## config.mk

```make
export PLATFORM = ihp-sg13g2
export DESIGN_NAME = cs_sequencer
export DESIGN_NICKNAME = d
export VERILOG_FILES = /design/src/rtl/lc3b_pkg.sv /design/src/rtl/cs_addr_gen.sv /design/src/rtl/cs_sequencer.sv
export SDC_FILE = /design/constraint.sdc
export NUM_CORES = 1
export LEC_CHECK = 0
export BUFFER_PORTS_ARGS = -buffer_cell sg13g2_buf_4
export CAP_MARGIN = 20
export CORE_ASPECT_RATIO = 1.25
export CORE_MARGIN = 20
export CORE_UTILIZATION = 30
export DETAILED_ROUTE_END_ITERATION = 8
export PLACE_DENSITY_LB_ADDON = 0.25
export SLEW_MARGIN = 10
export SYNTH_ARGS = -nofsm -noshare
export SYNTH_HDL_FRONTEND = slang
export SYNTH_SLANG_ARGS = --single-unit
```

## constraint.sdc

```tcl
create_clock -name clk -period 1 [get_ports clk]
set_input_delay 0.05 -clock clk [delete_from_list [all_inputs] [get_ports clk]]
set_output_delay 0.05 -clock clk [all_outputs]
set_load 0.005 [all_outputs]
```

## src/rtl/lc3b_pkg.sv

```systemverilog
// Shared decode constants for the LC-3b control-store sequencer: opcode field
// positions, control-store geometry, illegal-opcode mask and slot state encoding.
package lc3b_pkg;

   localparam int OPC_HI = 15;
   localparam int OPC_LO = 12;
   localparam int IR_STEER_A = 11;
   localparam int IR_STEER_B = 5;

   localparam int CS_ADDR_WIDTH = 6;
   localparam int CS_WORD_WIDTH = 23;
   localparam logic [15:0] ILLEGAL_OPS_DEFAULT = 16'h0D00;

   typedef enum logic {
      S_EMPTY = 1'b0,
      S_FULL  = 1'b1
   } slot_state_t;

   // Microcode entry: opcode plus two steering bits picking the variant.
   function automatic logic [CS_ADDR_WIDTH-1:0] cs_addr_of(input logic [15:0] ir);
      return {ir[OPC_HI:OPC_LO], ir[IR_STEER_A], ir[IR_STEER_B]};
   endfunction

endpackage

```

## src/rtl/cs_addr_gen.sv

```systemverilog
// Combinational IR-to-control-store-address mapping with illegal-opcode lookup;
// kept separate so later decode logic can reuse it.
module cs_addr_gen
   import lc3b_pkg::*;
#(
   parameter int          ADDR_WIDTH  = CS_ADDR_WIDTH,
   parameter logic [15:0] ILLEGAL_OPS = ILLEGAL_OPS_DEFAULT
) (
   input  logic [15:0]           ir,
   output logic [ADDR_WIDTH-1:0] addr,
   output logic                  illegal
);

   assign addr    = cs_addr_of(ir);
   assign illegal = ILLEGAL_OPS[ir[OPC_HI:OPC_LO]];

endmodule

```

## src/rtl/cs_sequencer.sv

```systemverilog
// Decode-stage sequencer: one-slot skid between fetch and execute that aligns IR/PC
// with the synchronous control-store read. Optional counters under CS_SEQ_PERF_EN.
module cs_sequencer
   import lc3b_pkg::*;
#(
   parameter int          CS_WIDTH    = CS_WORD_WIDTH,
   parameter int          ADDR_WIDTH  = CS_ADDR_WIDTH,
   parameter logic [15:0] ILLEGAL_OPS = ILLEGAL_OPS_DEFAULT
) (
   input  logic                  clk,
   input  logic                  reset_n,
   input  logic                  in_valid,
   output logic                  in_ready,
   input  logic [15:0]           in_ir,
   input  logic [15:0]           in_pc,
   input  logic                  flush,
   output logic [ADDR_WIDTH-1:0] cs_addr,
   input  logic [CS_WIDTH-1:0]   cs_bits,
   output logic                  out_valid,
   input  logic                  out_ready,
   output logic [15:0]           out_ir,
   output logic [15:0]           out_pc,
   output logic [CS_WIDTH-1:0]   out_cs,
   output logic                  out_illegal
`ifdef CS_SEQ_PERF_EN
   ,
   output logic [15:0]           stall_cnt,
   output logic [15:0]           illegal_cnt
`endif
);

   slot_state_t           state, state_nxt;
   logic                  accept;
   logic [ADDR_WIDTH-1:0] in_addr;
   logic                  in_illegal;

   cs_addr_gen #(
      .ADDR_WIDTH  (ADDR_WIDTH),
      .ILLEGAL_OPS (ILLEGAL_OPS)
   ) u_in_gen (
      .ir      (in_ir),
      .addr    (in_addr),
      .illegal (in_illegal)
   );

   assign in_ready  = !flush && (state == S_EMPTY || out_ready);
   assign accept    = in_valid && in_ready;
   assign out_valid = (state == S_FULL);

   // While holding, re-address the held IR so the ROM keeps returning its word.
   assign cs_addr = accept ? in_addr : cs_addr_of(out_ir);
   assign out_cs  = (out_valid && !out_illegal) ? cs_bits : '0;

   // NOTE: default assigned first so every path drives state_nxt; no latch.
   always_comb begin
      state_nxt = state;
      if (flush)
         state_nxt = S_EMPTY;
      else if (accept)
         state_nxt = S_FULL;
      else if (state == S_FULL && out_ready)
         state_nxt = S_EMPTY;
   end

   // NOTE: sequential state uses non-blocking assignments so all registers
   // update together from pre-edge values.
   always_ff @(posedge clk or negedge reset_n) begin
      if (!reset_n) begin
         state       <= S_EMPTY;
         out_ir      <= '0;
         out_pc      <= '0;
         out_illegal <= 1'b0;
      end else begin
         state <= state_nxt;
         if (accept) begin
            out_ir      <= in_ir;
            out_pc      <= in_pc;
            out_illegal <= in_illegal;
         end
      end
   end

`ifdef CS_SEQ_PERF_EN
   always_ff @(posedge clk or negedge reset_n) begin
      if (!reset_n) begin
         stall_cnt   <= '0;
         illegal_cnt <= '0;
      end else begin
         if (out_valid && !out_ready && stall_cnt != 16'hFFFF)
            stall_cnt <= stall_cnt + 16'd1;
         if (accept && in_illegal && illegal_cnt != 16'hFFFF)
            illegal_cnt <= illegal_cnt + 16'd1;
      end
   end
`endif

endmodule

```

# Word level (Yosys, flattened, before mapping)

Memories as Yosys holds them, arrays and structs flattened. A register that Yosys moved wholly into a read port is not among the register bits.
Index checks and enable logic that the tools add are counted.
W data, S select, Z words.

Muxes and demuxes: 5
Bitwise operators: 1
Reductions and logical operators: 9

Operator list:

| kind                | count |
|---|---|
| $mux W23            | 1 |
| $mux W6             | 1 |
| $logic_and A1 B1 Y1 | 4 |
| $logic_not A1 Y1    | 3 |
| $mux W1             | 3 |
| $reduce_bool A3 Y1  | 1 |
| $logic_or A1 B1 Y1  | 1 |
| $not A1 Y1          | 1 |

Register bits: 33
ROM bits: 16
Bits of input ports: 60
Output and inout bits: 64
Word-level logic and storage cells: 19
Memories kept: 1

Memories:

| name            | words | bits a word | rd ports | clocked after memory_dff | write ports | RTL line          | RTL |
|---|---|---|---|---|---|---|---|
| (no name shown) | 16    | 1           | 1        | 1                        | 0           | cs_addr_gen.sv:15 | `assign illegal = ILLEGAL_OPS[ir[OPC_HI:OPC_LO]];` |

# Logic depth before layout (Yosys ltp)

Gate-level depths: netlist of run 1.

Word-level depth: 6
Gate-level depth with buffers: 4
Mapped depth without buffers: 3

# By module

From an unflattened synthesis of run 1, not the netlist that was laid out.

Cell total of the unflattened synthesis: 118
Area total of the unflattened synthesis: 2796.0 µm²

Modules (own cells, without submodules):

| module       | instances | cells each | area each (µm²) | sequential area each (µm²) |
|---|---|---|---|---|
| cs_sequencer | 1         | 109        | 2723.4          | 1665.6 |
| cs_addr_gen  | 1         | 9          | 72.6            | 0.0 |

# Least setup slack after synthesis of run 1

OpenSTA, ideal clock, no wires.

Path kind: register to register
Start point: register state (netlist: out_valid)
End point: register out_ir[11]
Library setup time: 0.127 ns
Arrival: 0.829 ns
Data required time: 0.873 ns
Setup slack: 0.044 ns
Stages on the path, launching flop included: 5
Buffers on the path: 1
Clock period less this slack: 0.956 ns
Cell sequence: dfrbpq_1 > nor2b_2 > nor3_2 > buf_8 > mux2_1

Word-level cells in the longest chain between the ends: 4

RTL lines:

| element                | RTL line           | RTL |
|---|---|---|
| from (decl)            | cs_sequencer.sv:32 | `slot_state_t state, state_nxt;` |
| from (signal assigned) | cs_sequencer.sv:74 | `state <= state_nxt;` |
| $not A1 Y1             | cs_sequencer.sv:46 | `assign in_ready = !flush && (state == S_EMPTY \|\| out_ready);` |
| $logic_or A1 B1 Y1     | cs_sequencer.sv:46 |  |
| $logic_and A1 B1 Y1    | cs_sequencer.sv:46 |  |
| $logic_and A1 B1 Y1    | cs_sequencer.sv:47 | `assign accept = in_valid && in_ready;` |
| to (signal assigned)   | cs_sequencer.sv:76 | `out_ir <= in_ir;` |
| to (decl)              | cs_sequencer.sv:21 | `output logic [15:0] out_ir,` |

No other way between the ends.
A chain may end at the register's enable or synchronous reset.

# Final worst setup path of run 1

Start point: register state (netlist: out_valid)
End point: output port cs_addr[1]

Word-level cells in the longest chain between the ends: 5

RTL lines:

| element             | RTL line           | RTL |
|---|---|---|
| $not A1 Y1          | cs_sequencer.sv:46 |  |
| $logic_or A1 B1 Y1  | cs_sequencer.sv:46 |  |
| $logic_and A1 B1 Y1 | cs_sequencer.sv:46 |  |
| $logic_and A1 B1 Y1 | cs_sequencer.sv:47 |  |
| $mux W6             | cs_sequencer.sv:51 | `assign cs_addr = accept ? in_addr : cs_addr_of(out_ir);` |
| to (decl)           | cs_sequencer.sv:17 | `output logic [ADDR_WIDTH-1:0] cs_addr,` |

No other way between the ends.

==> summary.txt, run 1 <==
STA
  • Setup ws final: -0.0713 ns
  • F_max: 0.933 GHz
  • Max-fanout violation count: 0
  • Hold Fails Final Rpt: 0
  • Slew margin rel.: 92.1%
  • Final worst path period need: 1.07 ns
  • Final setup fails: 33
  • Post-Route Setup TNS: -0.824 ns
  • Worst-Margin Slew: 0.198 ns
  • Slew Limit Fails: 0
  • Setup repair after global routing missed its margin: true
  • Final Cycle Share: 107%
  • Clock Skew: 0.00359 ns

Route
  • DR vias/cell: 4.57
  • First-pass iteration count of the detailed router: 4
  • Residual DRC count: 0
  • Initial DRC count: 43
  • Metal2 Wirelength: 4250 µm
  • Drt wl/cell: 28.6 µm
  • Number of nets with antenna violations after routing: 0
  • Routed WL: 8020 µm
  • Metal4 Routed Length: 27 µm
  • DR vias: 1,280
  • DR WL Metal3: 3740 µm

Clock network
  • CTS buffer count: 9
  • Max clock buf depth: 2
  • Worst-Skew Late Latency: 0.22 ns
  • Root buffer cell: buf_4
  • CTS tree: done
  • Num Clock Sinks: 34
  • Worst-path clk slew: 0.04 ns
  • CTS HTree Levels: 3

Synth
  • Post-synth top area cell: dfrbpq_1
  • Commonest cells post-synth: dfrbpq_1 (34), mux2_1 (33), and2_1 (23)
  • Ys flop type: dfrbpq_1
  • Count leader, synth: dfrbpq_1
  • Largest cells by area after synthesis: dfrbpq_1 (63%), mux2_1 (23%), and2_1 (7.9%)
  • Mapped Nets: 165
  • Yosys reg bits: 34
  • Synth warn: 1
  • Post-Synthesis Cell Area: 0.00265 mm²
  • Synth unique cells: 12
  • Top-area cell type share of the netlist area: 62.9%
  • Post-synthesis sequential area ratio: 62.9%
  • Post-Synthesis Cells: 105
  • Syn_area_per_cell: 25.2 µm²

Run status
  • Violated checks: setup timing
  • Status: complete, but fails checks

Power and ir drop
  • Combinational cell fraction of total power: 23.5%
  • Sw power: 0.000630 W
  • Leakage: 268 nW
  • Clk pwr share: 17.9%
  • Reg power frac: 58.6%
  • Switch share: 17.0%
  • Internal power: 0.00307 W
  • Pwr Density: 713 mW/mm²
  • Max VDD drop: 9.28 mV

Floorplanning
  • Die Span Y: 145 µm
  • Die X-Extent: 124 µm
  • Initial Utilization: 31.1%
  • Die ar.: 0.0180 mm²
  • IO Pins: 124
  • CORE AREA: 0.00852 mm²
  • FP Rows: 27
  • Tap Cells: 0

Placement
  • DP Cell Count: 237
  • I/O Buffers: 123
  • Post-DP HPWL: 6630 µm
  • GPL Wtd Cong: 0.597

Global route
  • Total gr overflow: 0
  • Largest net degree at the start of global routing: 9
  • First-pass GRT wire length: 11,100 µm
  • GRT Total Usage: 6.06%
  • Number of global-route vias before repair: 1,322
  • Initial antenna violation count: 0

Worst setup path
  • Worst setup EP type: output port
  • Crit Path Max Fanout: 6
  • Critical path origin: out_valid$_DFFE_PN0P_
  • Reg-to-reg startpoint: out_valid$_DFFE_PN0P_
  • Worst setup SP type: flip-flop
  • Required @ worst endpoint: 0.95 ns
  • Reg-to-reg slack, setup: 0 ns
  • Critical path class: flip-flop to output port
  • Worst EP arrival: 1.02 ns

Final layout
  • Nets@finish: 336
  • N_diodes: 0
  • FF/Latch Area: 0.00167 mm²
  • Area Growth Syn to Fin: 96.0%
  • Footprint of the multi-input gates: 889 µm²
  • Share of cells above drive strength 1: 52.1%
  • Post-layout util: 60.9%
  • Finished Layout Cells: 280
  • Fill count: 430

Hold path
  • Hold Crit Start: in_pc[8]
  • Hold WC Path Type: input pin to flip-flop

Flow run
  • Number of max-cap violations: 0
per-stage QoR:
stage	setup WS (ns)	area, µm²	power [W]	hold slack [ns]
5_1_grt	-0.151	5190	0.00386	0.000606
3_3_place_gp	0.0895	4490	0.00296	0.194
6_report	-0.0713	5190	0.00370	0.0170
3_5_place_dp	0.0622	4490	0.00296	0.196
4_1_cts	-0.0934	4800	0.00367	0.00136
2_1_floorplan	0.0438	2650	0.00238	0.106
cells by family (layout without fill, tap and decap cells):
group,after synthesis,after routing,synth area share [%]
buffers and inverters,7,182,3.63
flip-flops,34,34,62.9
multiplexers,33,33,22.6
AND/OR/NAND/NOR,30,30,10.5
AO/OA/AOI/OAI,1,1,0.343
area by class of cell:
cell class              instances  share of cell area (%)
repair buffers                165                    47.4
flip-flops and latches         34                    32.1
clock inverters                 6                   0.630
clock buffers                   9                    2.52
multi-input cells              64                    17.1
inverters                       2                   0.210
routing by layer:
metal	up-vias	global-route usage, %	share of wire (%)
Metal3	4	10.1	47
Metal2	544	14.7	53
Metal5	-	0	0
Metal1	732	-	-
Metal4	0	0	0.34
path summary, 6_finish.rpt:
check / cells after the start / to
min: 2 / out_pc[8]$_DFFE_PN0P_
max reg2reg: 6 / out_pc[5]$_DFFE_PN0P_
min in group asynchronous: 1 / out_pc[15]$_DFFE_PN0P_
min reg2reg: 1 / out_pc[3]$_DFFE_PN0P_
max in group asynchronous: 2 / out_pc[7]$_DFFE_PN0P_
max: 6 / cs_addr[1]
registers in the layout, indices dropped and copies added, names as in the netlist:
name         cells
out_illegal      1
out_ir          16
out_pc          16
out_valid        1
power groups by stage:
stage          Clock, W  Combinational [W]  Sequential (W)
6_report       0.000661           0.000870         0.00217
4_1_cts        0.000682           0.000812         0.00217
2_1_floorplan         0           0.000208         0.00217
3_3_place_gp          0           0.000772         0.00219
5_1_grt        0.000736           0.000932         0.00219
3_5_place_dp          0           0.000776         0.00219
placed cells by master (no fill, tap or decap):
cell           instances
nand2b_1               1
buf_16                 1
buf_8                  8
buf_4                133
dfrbpq_1              34
dlygate4sd3_1         21
nor2b_2                2
inv_1                  8
a21oi_1                1
mux2_1                33
nor3_2                 1
buf_1                 10
and2_1                23
buf_2                  1
nor2_1                 3
critical path, cell delays in order (launching register included):
cell and delay (ns):
dfrbpq_1 0.18, nor2b_2 0.09, nor3_2 0.09, buf_8 0.11
buf_16 0.07, mux2_1 0.17, buf_4 0.08
what timing repair did:
item                       in CTS  in global routing
setup endpoints to repair      28                 49
pin swaps                       1                  1
hold endpoints to repair        1                 19
setup buffers                   5                  2
hold buffers                    2                 19
resized for setup              13                  7
(Power assumes the default switching activity.)
==> run 2: changes to the inputs <==
--- a/config.mk
+++ b/config.mk
@@ -9,7 +9,7 @@
 export CAP_MARGIN = 20
 export CORE_ASPECT_RATIO = 1.25
 export CORE_MARGIN = 20
-export CORE_UTILIZATION = 30
+export CORE_UTILIZATION = 37
 export DETAILED_ROUTE_END_ITERATION = 8
 export PLACE_DENSITY_LB_ADDON = 0.25
 export SLEW_MARGIN = 10
==> summary.txt, run 2 (synthesized netlist as in run 1, its figures left out) <==
Route
  • DR vias/cell: 4.76
  • First-pass iteration count of the detailed router: 4
  • Metal2 Wirelength: 4270 µm
  • Residual DRC count: 0
  • Drt wl/cell: 30.2 µm
  • Routed WL: 8020 µm
  • Initial DRC count: 44
  • Number of nets with antenna violations after routing: 0
  • DR vias: 1,267
  • Metal4 Routed Length: 23 µm
  • DR WL Metal3: 3730 µm

Clock network
  • Worst-path clk slew: 0.04 ns
  • Num Clock Sinks: 34
  • Root buffer cell: buf_4
  • CTS tree: done
  • Max clock buf depth: 2
  • CTS buffer count: 9
  • Worst-Skew Late Latency: 0.22 ns
  • CTS HTree Levels: 3

Final layout
  • Share of cells above drive strength 1: 54.5%
  • Nets@finish: 322
  • Most frequent cells in the layout: buf_4 (131), mux2_1 (33), dfrbpq_1 (33)
  • Largest registers: out_ir x16, out_pc x16
  • Finished Layout Cells: 266
  • Most common cell after layout, fill and taps aside: buf_4
  • Post-layout util: 70.7%
  • N_diodes: 0
  • Area Growth Syn to Fin: 82.6%

STA
  • Setup repair after global routing missed its margin: true
  • Final Cycle Share: 109%
  • Worst-Margin Slew: 0.224 ns
  • Final setup fails: 10
  • Setup ws final: -0.0909 ns
  • Hold Fails Final Rpt: 0
  • Clock Skew: 0.00411 ns
  • F_max: 0.917 GHz
  • Slew Limit Fails: 0
  • Final worst path period need: 1.09 ns
  • Slew margin rel.: 91.1%
  • Post-Route Setup TNS: -0.631 ns
  • Max-fanout violation count: 0

Floorplanning
  • Initial Utilization: 38.7%
  • Die X-Extent: 116 µm
  • FP Rows: 24
  • Die ar.: 0.0156 mm²
  • CORE AREA: 0.00684 mm²
  • IO Pins: 124
  • Tap Cells: 0
  • Die Span Y: 135 µm

Worst setup path
  • Worst path most repeated cell: buf_2
  • Critical path origin: out_valid$_DFFE_PN0P_
  • Worst setup EP type: output port
  • CP peak stage delay: 0.19 ns
  • Critical path class: flip-flop to output port
  • Reg-to-reg startpoint: out_valid$_DFFE_PN0P_
  • Required @ worst endpoint: 0.95 ns
  • Crit Path Max Fanout: 3
  • Slowest stage cell on the critical path: dfrbpq_2
  • Reg-to-reg slack, setup: -0.05 ns
  • Worst setup SP type: flip-flop
  • Crit-path cells: nor2b_2 -> nor3_2 -> buf_2 -> buf_2 -> mux2_1 -> buf_4
  • Worst EP arrival: 1.04 ns

Flow run
  • Number of max-cap violations: 0

Global route
  • Number of global-route vias before repair: 1,353
  • First-pass GRT wire length: 11,500 µm
  • GRT Total Usage: 7.35%
  • Total gr overflow: 0
  • Initial antenna violation count: 0
  • Largest net degree at the start of global routing: 9

Placement
  • Post-DP HPWL: 6890 µm
  • Worst slack, placed: 0.0553 ns
  • DP Cell Count: 235
  • I/O Buffers: 123
  • GPL Wtd Cong: 0.647

Power and ir drop
  • Internal power: 0.00302 W
  • Pwr Density: 757 mW/mm²
  • Switch share: 17.4%
  • Sw power: 0.000637 W
  • Clk pwr share: 18.2%
  • Max VDD drop: 7.66 mV
  • Leakage: 181 nW
  • Reg power frac: 59.4%
  • Combinational cell fraction of total power: 22.4%

Run status
  • Status: complete, but fails checks
  • Violated checks: setup timing

Hold path
  • Hold WC Path Type: input pin to flip-flop
  • Hold Crit Start: in_pc[9]
-- run 2: cell types whose count changed in the layout (fill, tap and decap cells not counted), sizes merged --
cell         before  now
dlygate4sd3      21    2
buf             153  158
-- run 2: final timing paths --
kind,to,depth (start not counted)
min in group asynchronous,out_pc[7]$_DFFE_PN0P_,1
worst max register to register,out_ir[10]$_DFFE_PN0P_,8
worst min register to register,out_pc[5]$_DFFE_PN0P_,1
worst min-delay path,out_pc[9]$_DFFE_PN0P_,2
max in group asynchronous,out_ir[14]$_DFFE_PN0P_,2
worst max-delay path,cs_addr[2],6
-- run 2: through the flow --
stage | power (W) | hold WS [ns] | cell area [µm²]
global placement | 0.00295 | 0.194 | 4490
detailed placement | 0.00298 | 0.198 | 4490
floorplan | 0.00238 | 0.106 | 2650
CTS | 0.00366 | 0.0104 | 4730
global route | 0.00380 | 0.0000617 | 4830
finish | 0.00366 | 0.0192 | 4830
-- run 2: per-layer routing --
layer	GRT usage, %	part of all wire, %	up-vias
Metal1	-	-	699
Metal2	18.5	53	562
Metal3	11.9	46	6
Metal4	0	0.29	0
Metal5	0	0	-
-- run 2: area by class of cell --
class | count | area [µm²]
repair buffers | 151 | 2110
inverters | 2 | 10.9
clock buffers | 9 | 131
multi-input cells | 64 | 885
flip-flops and latches | 34 | 1670
fillers | 289 | 2000
clock inverters | 6 | 32.7
-- run 2: power groups by stage --
stage               combinational, W  sequential [W]  clock (W)
detailed placement          0.000784         0.00219          0
finish                      0.000818         0.00217   0.000666
global route                0.000876         0.00219   0.000733
global placement            0.000766         0.00218          0
CTS                         0.000804         0.00218   0.000682
floorplan                   0.000208         0.00217          0
-- run 2: critical path, delay by kind of cell, from the launching register on --
family                 cells  cell delay [ns]
multiplexers               1             0.17
flip-flops                 1             0.19
buffers and inverters      3             0.29
AND/OR/NAND/NOR            2             0.17
-- run 2: repair_timing --
| action | 4_1_cts | 5_1_grt |
|---|---|---|
| setup buffers | 8 | 6 |
| hold buffers | 1 | 1 |
| endpoints found under the hold margin | 1 | 1 |
| gates resized for setup | 5 | 4 |
| setup endpoints to repair | 27 | 48 |
| pin swaps | 1 | 1 |
==> run 3: changes to the inputs <==
--- a/config.mk
+++ b/config.mk
@@ -9,8 +9,10 @@
 export CAP_MARGIN = 20
 export CORE_ASPECT_RATIO = 1.25
 export CORE_MARGIN = 20
-export CORE_UTILIZATION = 37
+export CORE_UTILIZATION = 38
+export CTS_BUF_LIST = sg13g2_buf_4
 export DETAILED_ROUTE_END_ITERATION = 8
+export GPL_TIMING_DRIVEN = 0
 export PLACE_DENSITY_LB_ADDON = 0.25
 export SLEW_MARGIN = 10
 export SYNTH_ARGS = -nofsm -noshare
==> summary.txt, run 3 (synthesized netlist as in run 1, its figures left out) <==
Route
  • Drt wl/cell: 30.8 µm
  • Routed WL: 8470 µm
  • Number of nets with antenna violations after routing: 0
  • Initial DRC count: 100
  • DR vias: 1,330
  • Metal4 Routed Length: 62 µm
  • Metal2 Wirelength: 4520 µm
  • DR vias/cell: 4.84
  • DR WL Metal3: 3890 µm
  • First-pass iteration count of the detailed router: 4
  • Residual DRC count: 0

STA
  • F_max: 0.902 GHz
  • Setup repair after global routing missed its margin: true
  • Clock Skew: 0.00482 ns
  • Hold Fails Final Rpt: 0
  • Setup ws final: -0.109 ns
  • Slew Limit Fails: 0
  • Slew margin rel.: 90.5%
  • Final Cycle Share: 111%
  • Max-fanout violation count: 0
  • Final worst path period need: 1.11 ns
  • Worst-Margin Slew: 0.239 ns
  • Post-Route Setup TNS: -2.46 ns
  • Final setup fails: 45

Power and ir drop
  • Pwr Total: 0.00370 W
  • Internal power: 0.00305 W
  • Switch share: 17.6%
  • Clk pwr share: 18.0%
  • Sw power: 0.000649 W
  • Combinational cell fraction of total power: 23.2%
  • Pwr Density: 743 mW/mm²
  • Leakage: 149 nW
  • Max VDD drop: 9.05 mV
  • Reg power frac: 58.8%

Worst setup path
  • Reg-to-reg startpoint: out_valid$_DFFE_PN0P_
  • Worst EP arrival: 1.06 ns
  • Worst setup SP type: flip-flop
  • Critical Path End: cs_addr[1]
  • Critical path origin: out_valid$_DFFE_PN0P_
  • Crit Path Max Fanout: 7
  • Reg-to-reg slack, setup: -0.07 ns
  • Required @ worst endpoint: 0.95 ns
  • Critical path class: flip-flop to output port
  • Worst r2r path cells: 7
  • Worst setup EP type: output port
  • FF-to-FF End: out_ir[2]$_DFFE_PN0P_

Floorplanning
  • Die X-Extent: 115 µm
  • Die ar.: 0.0153 mm²
  • CORE AREA: 0.00647 mm²
  • Tap Cells: 0
  • IO Pins: 124
  • Initial Utilization: 40.9%
  • FP Rows: 23
  • Die Span Y: 133 µm

Clock network
  • Num Clock Sinks: 34
  • Max clock buf depth: 2
  • CTS tree: done
  • CTS HTree Levels: 3
  • CTS buffer count: 9
  • Root buffer cell: buf_4
  • Worst-Skew Late Latency: 0.22 ns
  • Worst-path clk slew: 0.04 ns

Placement
  • GPL Wtd Cong: 0.566
  • I/O Buffers: 123
  • Post-DP HPWL: 7140 µm

Final layout
  • Most frequent cells in the layout: buf_4 (133), mux2_1 (33), dfrbpq_1 (33)
  • Nets@finish: 331
  • Share of cells above drive strength 1: 54.5%
  • N_diodes: 0
  • Area Growth Syn to Fin: 87.8%
  • Largest registers: out_ir x16, out_pc x16
  • Fill count: 274
  • Most common cell after layout, fill and taps aside: buf_4

Flow run
  • Number of max-cap violations: 0

Hold path
  • Hold WC Path Type: input pin to flip-flop

Run status
  • Violated checks: setup timing
  • Status: complete, but fails checks

Global route
  • First-pass GRT wire length: 11,500 µm
  • Initial antenna violation count: 0
  • Largest net degree at the start of global routing: 11
  • GRT Total Usage: 7.38%
  • Total gr overflow: 0
  • Number of global-route vias before repair: 1,399
run 3: changes by cell type in the layout (fill, tap and decap cells not counted):
cell / delta
buf_16: +1
nor2b_2: +1
buf_4: +2
buf_8: +1
buf_1: +5
nor2b_1: -1
run 3: power by group through the flow:
stage,clock (W),combinational (W),sequential [W]
finish,0.000667,0.000857,0.00217
global route,0.000728,0.000915,0.00219
CTS,0.000679,0.000824,0.00218
detailed placement,0,0.000788,0.00219
global placement,0,0.000758,0.00218
floorplan,0,0.000208,0.00217
run 3: repair_timing:
item,in CTS,in global routing
hold buffers,1,1
gates resized for setup,12,13
endpoints found under the hold margin,1,1
endpoints found under the setup margin,56,41
setup buffers,10,10
pin swaps,1,1
run 3: cell type report:
| class | count | area, µm² | share of cell area [%] |
|---|---|---|---|
| clock buffers | 9 | 131 | 2.63 |
| inverters | 2 | 10.9 | 0.219 |
| clock inverters | 6 | 32.7 | 0.657 |
| plain buffers | 5 | 88.9 | 1.79 |
| multi-input cells | 64 | 889 | 17.9 |
| repair buffers | 155 | 2150 | 43.3 |
| flip-flops and latches | 34 | 1670 | 33.5 |
run 3: layer usage:
metal,share of wire (%),GRT usage [%]
Metal5,0,0
Metal4,0.73,0
Metal3,46,11.6
Metal2,53,18.7
run 3: through the flow:
stage | area, µm² | hold WS (ns) | setup WS [ns] | util (%) | instances
after floorplan | 2650 | 0.106 | 0.0438 | - | 105
after global placement | 4430 | 0.192 | -0.0379 | 68.5 | 228
after detailed placement | 4500 | 0.196 | -0.300 | 69.5 | 237
after CTS | 4810 | 0.00489 | -0.135 | 74.3 | 263
after global routing | 4970 | 0.00175 | -0.165 | 76.9 | 275
final | 4970 | 0.0119 | -0.109 | 76.9 | 275
run 3: how the worst min path moves through the flow:
stage,cells after the start,slack [ns],startpoint,to
after global routing,2,0.002,in_pc[3],out_pc[3]$_DFFE_PN0P_
after CTS,3,0.005,in_valid,out_valid$_DFFE_PN0P_
after detailed placement,2,0.20,flush,out_valid$_DFFE_PN0P_
after global placement,2,0.19,flush,out_valid$_DFFE_PN0P_
final,3,0.01,in_valid,out_valid$_DFFE_PN0P_
after floorplan,1,0.11,flush,out_valid$_DFFE_PN0P_
run 3: worst max-delay path, stage by stage, from the launching register on:
cell and delay (ns):
dfrbpq_2 0.18, nor2b_2 0.09, nor3_2 0.11, buf_8 0.11, buf_16 0.07, mux2_1 0.18
buf_8 0.09
